<file path="src/rtl/mul_pkg.sv">
// Shared types and widths for the i8 multiplier leaf and its partial-product rows.
// Latency: n/a (types only).
// Backpressure: n/a (types only).
package mul_pkg;

    localparam int MUL_W = 8;

    typedef logic [MUL_W-1:0] i8_t;

endpackage

</file>
<file path="src/rtl/mul_pp_row.sv">
// One shift-add row: running sum plus (b_bit ? a << SHIFT : 0), truncated to WIDTH.
// Latency: 0 cycles, purely combinational.
// Backpressure: none; output follows inputs continuously.
module mul_pp_row #(
    parameter int WIDTH = 8,
    parameter int SHIFT = 0
) (
    input  logic [WIDTH-1:0] sum_in,
    input  logic [WIDTH-1:0] a,
    input  logic             b_bit,
    output logic [WIDTH-1:0] sum_out
);

    logic [WIDTH-1:0] w_pp;

    // Bits shifted past the top are dropped, which is exactly the mod 2^WIDTH wrap we want.
    assign w_pp    = b_bit ? (a << SHIFT) : '0;
    // Carry out of the top bit is discarded by the WIDTH-wide sum.
    assign sum_out = sum_in + w_pp;

endmodule

</file>
<file path="src/rtl/mul_i8_i8_i8.sv">
// Signed i8 x i8 -> i8 multiply (low 8 bits of the product) built from a shift-add row chain.
// Latency: 0 cycles by default; 1 cycle with MUL_I8_I8_I8_OUT_REG_EN defined (output register).
// Backpressure: none; a new operand pair is accepted every cycle.
module mul_i8_i8_i8
    import mul_pkg::*;
#(
    parameter int WIDTH = MUL_W
) (
    input  logic             clock,
    input  logic             reset,
    input  logic [WIDTH-1:0] a,
    input  logic [WIDTH-1:0] b,
    output logic [WIDTH-1:0] y
);

    // w_sum[i] is the running total after rows 0..i-1; the final entry is the truncated product.
    // Low product bits are the same for signed and unsigned operands, so no sign handling is needed.
    logic [WIDTH-1:0] w_sum [0:WIDTH];

    assign w_sum[0] = '0;

    for (genvar gi = 0; gi < WIDTH; gi++) begin : g_row
        mul_pp_row #(
            .WIDTH (WIDTH),
            .SHIFT (gi)
        ) u_row (
            .sum_in  (w_sum[gi]),
            .a       (a),
            .b_bit   (b[gi]),
            .sum_out (w_sum[gi+1])
        );
    end

`ifdef MUL_I8_I8_I8_OUT_REG_EN
    logic [WIDTH-1:0] r_y;

    // Output register: synchronous clear wins over loading the new product.
    always_ff @(posedge clock) begin
        if (!reset) begin
            r_y <= '0;
        end else begin
            r_y <= w_sum[WIDTH];
        end
    end

    assign y = r_y;
`else
    // Clock and reset exist only for interface uniformity in the combinational build.
    logic w_unused_ok;
    assign w_unused_ok = ^{clock, reset};

    assign y = w_sum[WIDTH];
`endif

endmodule

</file>
<file path="config.mk">
export PLATFORM = asap7
export DESIGN_NAME = mul_i8_i8_i8
export DESIGN_NICKNAME = d
export VERILOG_FILES = /design/src/rtl/mul_pkg.sv /design/src/rtl/mul_pp_row.sv /design/src/rtl/mul_i8_i8_i8.sv
export SDC_FILE = /design/constraint.sdc
export NUM_CORES = 1
export LEC_CHECK = 0
export ABC_CLOCK_PERIOD_IN_PS = 760
export BUFFER_PORTS_ARGS = -buffer_cell BUFx2_ASAP7_75t_R
export CAP_MARGIN = 10
export CORE_MARGIN = 0.75
export CORE_UTILIZATION = 55
export CORNER = WC
export DETAILED_ROUTE_END_ITERATION = 10
export PLACE_DENSITY = 0.94
export SYNTH_ARGS = -nofsm -noshare
export SYNTH_HDL_FRONTEND = slang
export SYNTH_SLANG_ARGS = --single-unit
</file>
<file path="constraint.sdc">
# times in ps, capacitances in fF
create_clock -name vclk -period 760
set_input_delay 38 -clock vclk [all_inputs]
set_output_delay 38 -clock vclk [all_outputs]
set_load 10 [all_outputs]
</file>
==> out/qor.txt, run 1 <==
top cell type's share of synthesized area: 0.237
sequential fraction of the synthesis area: 0
Core Util, Final: 0.773
vias in the first global route: 891
Pint: 28.1 µW
top post-synthesis cells by area: AND2x2, FAx1, XNOR2x2
Sw Ratio: 0.565
wl on M2: 68 µm
CP endpoint kind: output port
hold slack: 185 ps
Max Cap Viol: 0
Starting Density: 0.566
first-pass GRT wire length: 336 µm
WL final: 208 µm
# setup viols final: 0
clock network power share: 0
Synth cell types: 18
Antenna Nets Post-Route: 0
average wire per standard cell: 1.20 µm
CP max FO: 6
Die H: 6.21 µm
Synthesized Nets: 134
Peak Freq: 1370 MHz
VDD IR max: 0.00259 V
largest net degree at the start of global routing: 10
DRC: 0
final hold vios: 0
Setup crit start kind: input pin
Final min period: 729 ps
worst min-delay path class: input pin to output port
Syn-to-layout area delta: 36.7%
synth warn: 1
Area after DPL: 15.5 µm²
All-Layer GR Usage: 0.0681
# clk buffers: 0
first drt pass iteration count: 2
status: completed
Cell Area, Synth: 12.2 µm²
Tot Pwr: 64.9 µW
# fillers: 102
total grt overflow: 0
Worst Setup Path Type: input pin to output port
hold buffers post-CTS: 0
CP Launch Point: a[2]
power per cell area: 3890 nW/µm²
Top Ports: 26
worst relative slew slack: 0.568
DPL Wire Length: 183 µm
num rows: 17
fin. max-slew vios: 0
antenna diode count: 0
Reg area: 0 µm²
Cells after DPL: 171
Gate power share: 1.000
vias per inst: 4.83
RSZ-0062 raised after global routing: no
Placer Congestion: 0.496
Final period util: 0.959
Final #Nets: 171
chip width: 6.21 µm
M3 WL post-DR: 123 µm
via count: 836
DR iter-0 viols: 6
mean post-synth cell area: 0.117 µm²
share of cells above drive strength 1: 0.698
CP endpoint: y[7]
worst path required time: 722 ps
die area: 38.6 µm²
Seq pwr share: 0
design area: 16.7 µm²
Buffers on Ports: 24
Crit path arrival time: 691 ps
Post-Synthesis Cells: 104
switching pwr: 36.6 µW
Seq Cell Count: 0
uppermost routed layer: M5
core area: 21.6 µm²
Leak: 192 nW
Yosys top cell by area: AND2x2
final std cells w/o fill: 173
Slew @ Worst Pin: 138 ps
DR WL M4: 13 µm
## how the worst min path moves through the flow
stage	slack (ps)	to	depth (start not counted)	startpoint
2_1_floorplan	126	y[0]	1	b[0]
3_3_place_gp	190	y[0]	3	b[0]
3_5_place_dp	189	y[0]	3	b[0]
4_1_cts	189	y[0]	3	b[0]
5_1_grt	188	y[0]	3	b[0]
6_report	185	y[0]	3	b[0]
## cell usage after synthesis
master and count:
AOI21x1 1, BUFx6f 1, AND3x2 1, FAx1 12, INVx1 16, NAND2x1 3, NOR2x1 2, NAND2x2 1
OR3x1 1, XNOR2x2 15, AND4x2 1, NOR2x2 1, XOR2x2 5, NOR3x1 1, INVx2 1, MAJx2 3
AND2x2 33, XNOR2x1 6
## routing by layer
metal,global-route usage,vias to the layer above
M7,0,-
M6,0,0
M5,0.00735,0
M4,0.00827,13
M3,0.166,39
M2,0.140,446
M1,-,338
## stage by stage
stage	TNS, ps	setup WS [ps]
finish	0	31.0
global route	0	0.175
CTS	0	3.14
detailed placement	-5.24	-5.24
global placement	0	2.78
floorplan	0	25.0
## worst max-delay path, stage by stage
cell and delay, ps:
BUFx6f 23, AND2x2 34, XNOR2x2 45, XNOR2x2 57
FAx1 64, INVx1 28, FAx1 90, XOR2x2 63
FAx1 39, XNOR2x2 65, XNOR2x1 35, XNOR2x1 36
XNOR2x1 35, BUFx6f 37
## power groups by stage
stage	Sequential (mW)	Combinational (mW)	Clock (mW)
after floorplan	0	0.0492	0
after global placement	0	0.0596	0
after detailed placement	0	0.0601	0
after CTS	0	0.0609	0
after global routing	0	0.0673	0
final	0	0.0649	0
## cells in the final DEF (no fill, tap or decap), types with 2 or more instances in the layout
cell type  synthesis  final
BUFx3              0      7
BUFx4f             0      2
AND2x4             0      9
MAJx2              3      3
AND2x2            33     24
INVx1             16     16
BUFx2              0     23
XNOR2x2           15     15
NOR2x1             2      2
FAx1              12     12
NAND2x1            3      3
BUFx6f             1      4
XNOR2x1            6      6
XOR2x2             5      5
## layout make-up
class | count | area (µm²) | share of cell area
multi-input combinational | 86 | 11.8 | 0.709
timing repair buffer | 36 | 3.11 | 0.186
tap | 34 | 0.991 | 0.0594
inverter | 17 | 0.758 | 0.0455
## what timing repair did
action                                  in CTS  in global routing
setup buffers                                0                  2
endpoints found under the setup margin       1                  1
resized for setup                            1                 31
pin swaps                                    1                 18
## kinds of logic (layout without fill, tap and decap cells)
kind of cell               after synthesis  after routing  synth area share
AOI/OAI and AO/OA                        1              1           0.00956
xor gates and xnor gates                26             26             0.349
adders and majority gates               15             15             0.233
buffers and inverters                   18             53            0.0741
and+or+nand+nor                         44             44             0.335
(Power assumes the default switching activity.)
==> run 2, diff against run 1 <==
--- a/config.mk
+++ b/config.mk
@@ -5,6 +5,7 @@
 export SDC_FILE = /design/constraint.sdc
 export NUM_CORES = 1
 export LEC_CHECK = 0
+export ABC_AREA = 1
 export ABC_CLOCK_PERIOD_IN_PS = 760
 export BUFFER_PORTS_ARGS = -buffer_cell BUFx2_ASAP7_75t_R
 export CAP_MARGIN = 10
@@ -12,7 +13,7 @@
 export CORE_UTILIZATION = 55
 export CORNER = WC
 export DETAILED_ROUTE_END_ITERATION = 10
-export PLACE_DENSITY = 0.94
+export PLACE_DENSITY = 0.9
 export SYNTH_ARGS = -nofsm -noshare
 export SYNTH_HDL_FRONTEND = slang
 export SYNTH_SLANG_ARGS = --single-unit
==> out/qor.txt, run 2 <==
synth warn: 1
num rows: 20
largest net degree at the start of global routing: 9
core area: 30.3 µm²
Starting Density: 0.575
fin. max-slew vios: 0
CP Launch Point: a[4]
power per cell area: 3080 nW/µm²
Placer Congestion: 0.490
Buffers on Ports: 24
top post-synthesis cells by count: AND2x2, INVx1, NAND2x1
worst min-delay path class: input pin to output port
share of cells above drive strength 1: 0.543
commonest cells after routing, fill and taps aside: BUFx2, INVx1, AND2x2
Antenna Nets Post-Route: 0
Final min period: 742 ps
Max Cap Viol: 0
Synth cell types: 22
Core Util, Final: 0.758
via count: 1267
Top Ports: 26
CP max FO: 4
final hold vios: 0
RSZ-0062 raised after global routing: yes
total grt overflow: 0
top post-synthesis cells by area: FAx1, XOR2x2, AND2x2
hold slack: 214 ps
Seq Cell Count: 0
# clk buffers: 0
first drt pass iteration count: 4
Leak: 256 nW
# setup viols final: 0
first-pass GRT wire length: 511 µm
WL final: 318 µm
max incr delay on CP: 98 ps
vias in the first global route: 1388
dpl ws: -10.5 ps
most numerous cell in the Yosys netlist: AND2x2
status: completed
All-Layer GR Usage: 0.0742
Reg area: 0 µm²
Die H: 7.13 µm
CP endpoint kind: output port
Yosys top cell by area: FAx1
hold buffers post-CTS: 0
Synthesized Nets: 187
Setup crit start kind: input pin
antenna diode count: 0
Final #Nets: 229
average wire per standard cell: 1.34 µm
worst path required time: 722 ps
Worst Setup Slack, final: 18.0 ps
worst relative slew slack: 0.690
CP Depth: 18
Final period util: 0.976
Crit path arrival time: 704 ps
Critical-path top delay cell: FAx1
cell family with most CP delay: adder cells
worst path buffer plus inverter count: 5
Cell Area, Synth: 17.4 µm²
crit path cell chain: BUFx2 -> AND2x4 -> FAx1 -> INVx1 -> FAx1 -> INVx1 -> FAx1 -> NOR2x1 -> OAI21x1 -> INVx2 -> NOR2x2 -> XOR2x2 -> OAI21x1 -> NAND2x1 -> NOR2x1 -> OAI21x1 -> NAND2x2 -> BUFx6f
Syn-to-layout area delta: 31.8%
VDD IR max: 0.00389 V
commonest non-fill, non-tap cell in the layout: BUFx2
vias per inst: 5.35
Slew @ Worst Pin: 99.3 ps
CP endpoint: y[7]
Worst Setup Path Type: input pin to output port
mean post-synth cell area: 0.111 µm²
DPL Wire Length: 276 µm
Peak Freq: 1350 MHz
die area: 50.8 µm²
sequential fraction of the synthesis area: 0
DR iter-0 viols: 17
design area: 23.0 µm²
Area after DPL: 20.9 µm²
Post-Synthesis Cells: 157
DRC: 0
top cell type's share of synthesized area: 0.140
chip width: 7.13 µm
==> run 2: changes by cell type in the layout (fill, tap and decap cells not counted), moves of 6 or more <==
cell / previous run / this run
XNOR2x1: 6 / 0
NOR2x1: 2 / 12
OAI21x1: 0 / 10
BUFx2: 23 / 30
NAND2x1: 3 / 13
INVx1: 16 / 22
AOI21x1: 1 / 10
XNOR2x2: 15 / 2
XOR2x2: 5 / 15
NAND2x2: 1 / 12
==> run 2: cell type report <==
cell class / count / area [µm²]
multi-input combinational: 124 / 15.8
fill: 130 / 7.35
timing repair buffer: 44 / 4.61
inverter: 29 / 1.40
tap: 40 / 1.17
==> run 2: metrics by stage <==
| step | power (mW) | std cells | setup TNS [ps] |
|---|---|---|---|
| after global placement | 0.0659 | 234 | 0 |
| after CTS | 0.0675 | 234 | 0 |
| final | 0.0708 | 237 | 0 |
| after global routing | 0.0739 | 237 | -16.7 |
| after floorplan | 0.0570 | 157 | 0 |
| after detailed placement | 0.0671 | 234 | -10.5 |
==> run 2: cells by family (layout without fill, tap and decap cells) <==
| kind of cell | count (synthesis) | in the layout | share of synthesized area |
|---|---|---|---|
| xor gates and xnor gates | 18 | 18 | 0.166 |
| and+or+nand+nor | 71 | 71 | 0.417 |
| buffers and inverters | 33 | 73 | 0.120 |
| adders and majority gates | 12 | 12 | 0.140 |
| AOI/OAI and AO/OA | 23 | 23 | 0.156 |
==> run 2: routing by layer <==
metal / share of wire / routed length, µm / vias up / global-route usage
M1: - / - / 526 / -
M2: 0.34 / 108 / 695 / 0.139
M3: 0.60 / 191 / 32 / 0.196
M4: 0.019 / 6 / 14 / 0.00666
M5: 0.035 / 11 / 0 / 0.00689
M6: 0 / 0 / 0 / 0
M7: 0 / 0 / - / 0
==> run 2: where the power goes <==
group / internal [mW] / total (mW) / switching [mW]
logic: 0.0287 / 0.0708 / 0.0418
clock network: 0 / 0 / 0
registers: 0 / 0 / 0
total: 0.0287 / 0.0708 / 0.0418
==> run 2: repair_timing <==
| item | 4_1_cts | 5_1_grt |
|---|---|---|
| resized for setup | 1 | 47 |
| setup endpoints to repair | 1 | 1 |
| pin swaps | 1 | 21 |
| setup buffers | 0 | 3 |
==> run 2: worst min path at each step <==
stage	from	endpoint	slack (ps)	cells after the start
6_report	b[0]	y[0]	214	4
2_1_floorplan	a[0]	y[0]	156	2
3_3_place_gp	b[0]	y[0]	226	4
4_1_cts	b[0]	y[0]	228	4
3_5_place_dp	b[0]	y[0]	228	4
5_1_grt	b[0]	y[0]	218	4
==> run 3, diff against run 2 <==
--- a/config.mk
+++ b/config.mk
@@ -9,11 +9,13 @@
 export ABC_CLOCK_PERIOD_IN_PS = 760
 export BUFFER_PORTS_ARGS = -buffer_cell BUFx2_ASAP7_75t_R
 export CAP_MARGIN = 10
+export CELL_PAD_IN_SITES_DETAIL_PLACEMENT = 1
+export CELL_PAD_IN_SITES_GLOBAL_PLACEMENT = 2
 export CORE_MARGIN = 0.75
-export CORE_UTILIZATION = 55
+export CORE_UTILIZATION = 36
 export CORNER = WC
 export DETAILED_ROUTE_END_ITERATION = 10
-export PLACE_DENSITY = 0.9
+export PLACE_DENSITY = 0.95
 export SYNTH_ARGS = -nofsm -noshare
 export SYNTH_HDL_FRONTEND = slang
 export SYNTH_SLANG_ARGS = --single-unit
==> out/qor.txt, run 3 (synthesis gave the netlist of run 2 again) <==
status: completed
Top Ports: 26
share of cells above drive strength 1: 0.531
Slew @ Worst Pin: 107 ps
grt peak-use layer: M3
DRC: 0
core area: 46.7 µm²
DPL Wire Length: 281 µm
first-pass GRT wire length: 530 µm
DR iter-0 viols: 9
num rows: 25
Critical-path top delay cell: FAx1
average wire per standard cell: 1.16 µm
worst path required time: 722 ps
All-Layer GR Usage: 0.0563
CP endpoint kind: output port
WHS Path Cells: 4
Final period util: 0.946
Syn-to-layout area delta: 23.0%
chip width: 8.46 µm
final hold vios: 0
Buffers on Ports: 24
grt M3 use: 0.140
RSZ-0062 raised after global routing: no
die area: 71.6 µm²
largest net degree at the start of global routing: 9
# clk buffers: 0
cell family with most CP delay: XOR/XNOR gates
Max Cap Viol: 0
WL final: 284 µm
Peak Freq: 1390 MHz
via count: 1214
Worst Setup Path Type: input pin to output port
Reg area: 0 µm²
Crit path arrival time: 681 ps
Die H: 8.46 µm
# setup viols final: 0
Final min period: 719 ps
worst relative slew slack: 0.666
first drt pass iteration count: 2
Leak: 214 nW
max incr delay on CP: 69 ps
Antenna Nets Post-Route: 0
Placer Congestion: 0.501
antenna diode count: 0
Hold Startpoint: b[0]
Setup crit start kind: input pin
total grt overflow: 0
vias in the first global route: 1355
Seq Cell Count: 0
CP max FO: 4
Hold EP: y[0]
# fillers: 343
crit path cell chain: BUFx2 -> NAND2x1 -> XOR2x2 -> XOR2x2 -> FAx1 -> INVx1 -> FAx1 -> BUFx3 -> NOR2x2 -> OAI21x1 -> INVx2 -> NOR2x2 -> XOR2x2 -> OAI21x1 -> NAND2x1 -> NOR2x1 -> OAI21x1 -> NAND2x2 -> BUFx6f
commonest cells after routing, fill and taps aside: BUFx2, AND2x2, INVx1
commonest non-fill, non-tap cell in the layout: BUFx2
fin. max-slew vios: 0
vias per inst: 4.98
VDD IR max: 0.000527 V
M2 Usage GRT: 0.116
worst path buffer plus inverter count: 5
worst min-delay path class: input pin to output port
Final #Nets: 226
global routing M4 resource utilization: 0.00360
hold slack: 233 ps
power per cell area: 3230 nW/µm²
Setup TNS Final: 0 ps
Starting Density: 0.374
run 3: cell types whose count changed in the layout (fill, tap and decap cells not counted), sizes merged:
cell / before / now
BUF: 44 / 41
run 3: where the power goes:
group | internal, mW | switching [mW] | leakage, nW
sequential | 0 | 0 | 0
clock | 0 | 0 | 0
combinational | 0.0279 | 0.0411 | 214
total | 0.0279 | 0.0411 | 214
run 3: what timing repair did:
action / in CTS / in global routing
hold buffers: 0 / 0
gates resized for setup: 0 / 6
pin swaps: 1 / 3
setup buffers: 1 / 0
cloned: 0 / 0
setup endpoints to repair: 1 / 1
run 3: worst min-delay path: stages:
cell and delay (ps):
BUFx2 29, BUFx2 36, AND2x2 35, BUFx2 55
run 3: metrics by stage:
step                instance area (µm²)  std cells  worst slack (ps)  utilization  total power [mW]
finish                             21.4        244              40.8        0.460            0.0692
CTS                                21.2        244              8.55        0.454            0.0681
global placement                   21.1        243            -0.642        0.453            0.0664
floorplan                          17.4        157              46.0            -            0.0570
detailed placement                 21.1        243             -9.86        0.453            0.0671
global route                       21.4        244              2.83        0.460            0.0725
run 3: worst max-delay path by stage:
stage          start    to  slack [ps]  depth (start not counted)
6_report        b[1]  y[7]          41                         19
5_1_grt         a[2]  y[7]           3                         20
4_1_cts         b[0]  y[7]           9                         19
3_5_place_dp    b[0]  y[7]         -10                         18
3_3_place_gp    b[0]  y[7]        -0.6                         18
2_1_floorplan   a[0]  y[7]          46                         17
run 3: final cells by class:
class	instances	area (µm²)	share of cell area
multi-input combinational	124	15.5	0.723
tap	50	1.46	0.0680
inverter	29	1.40	0.0653
timing repair buffer	41	3.08	0.143
run 3: layer usage:
metal | wire [µm] | part of all wire
M2 | 104 | 0.37
M3 | 160 | 0.56
M4 | 7 | 0.025
M5 | 10 | 0.035
M6 | 0 | 0
M7 | 0 | 0
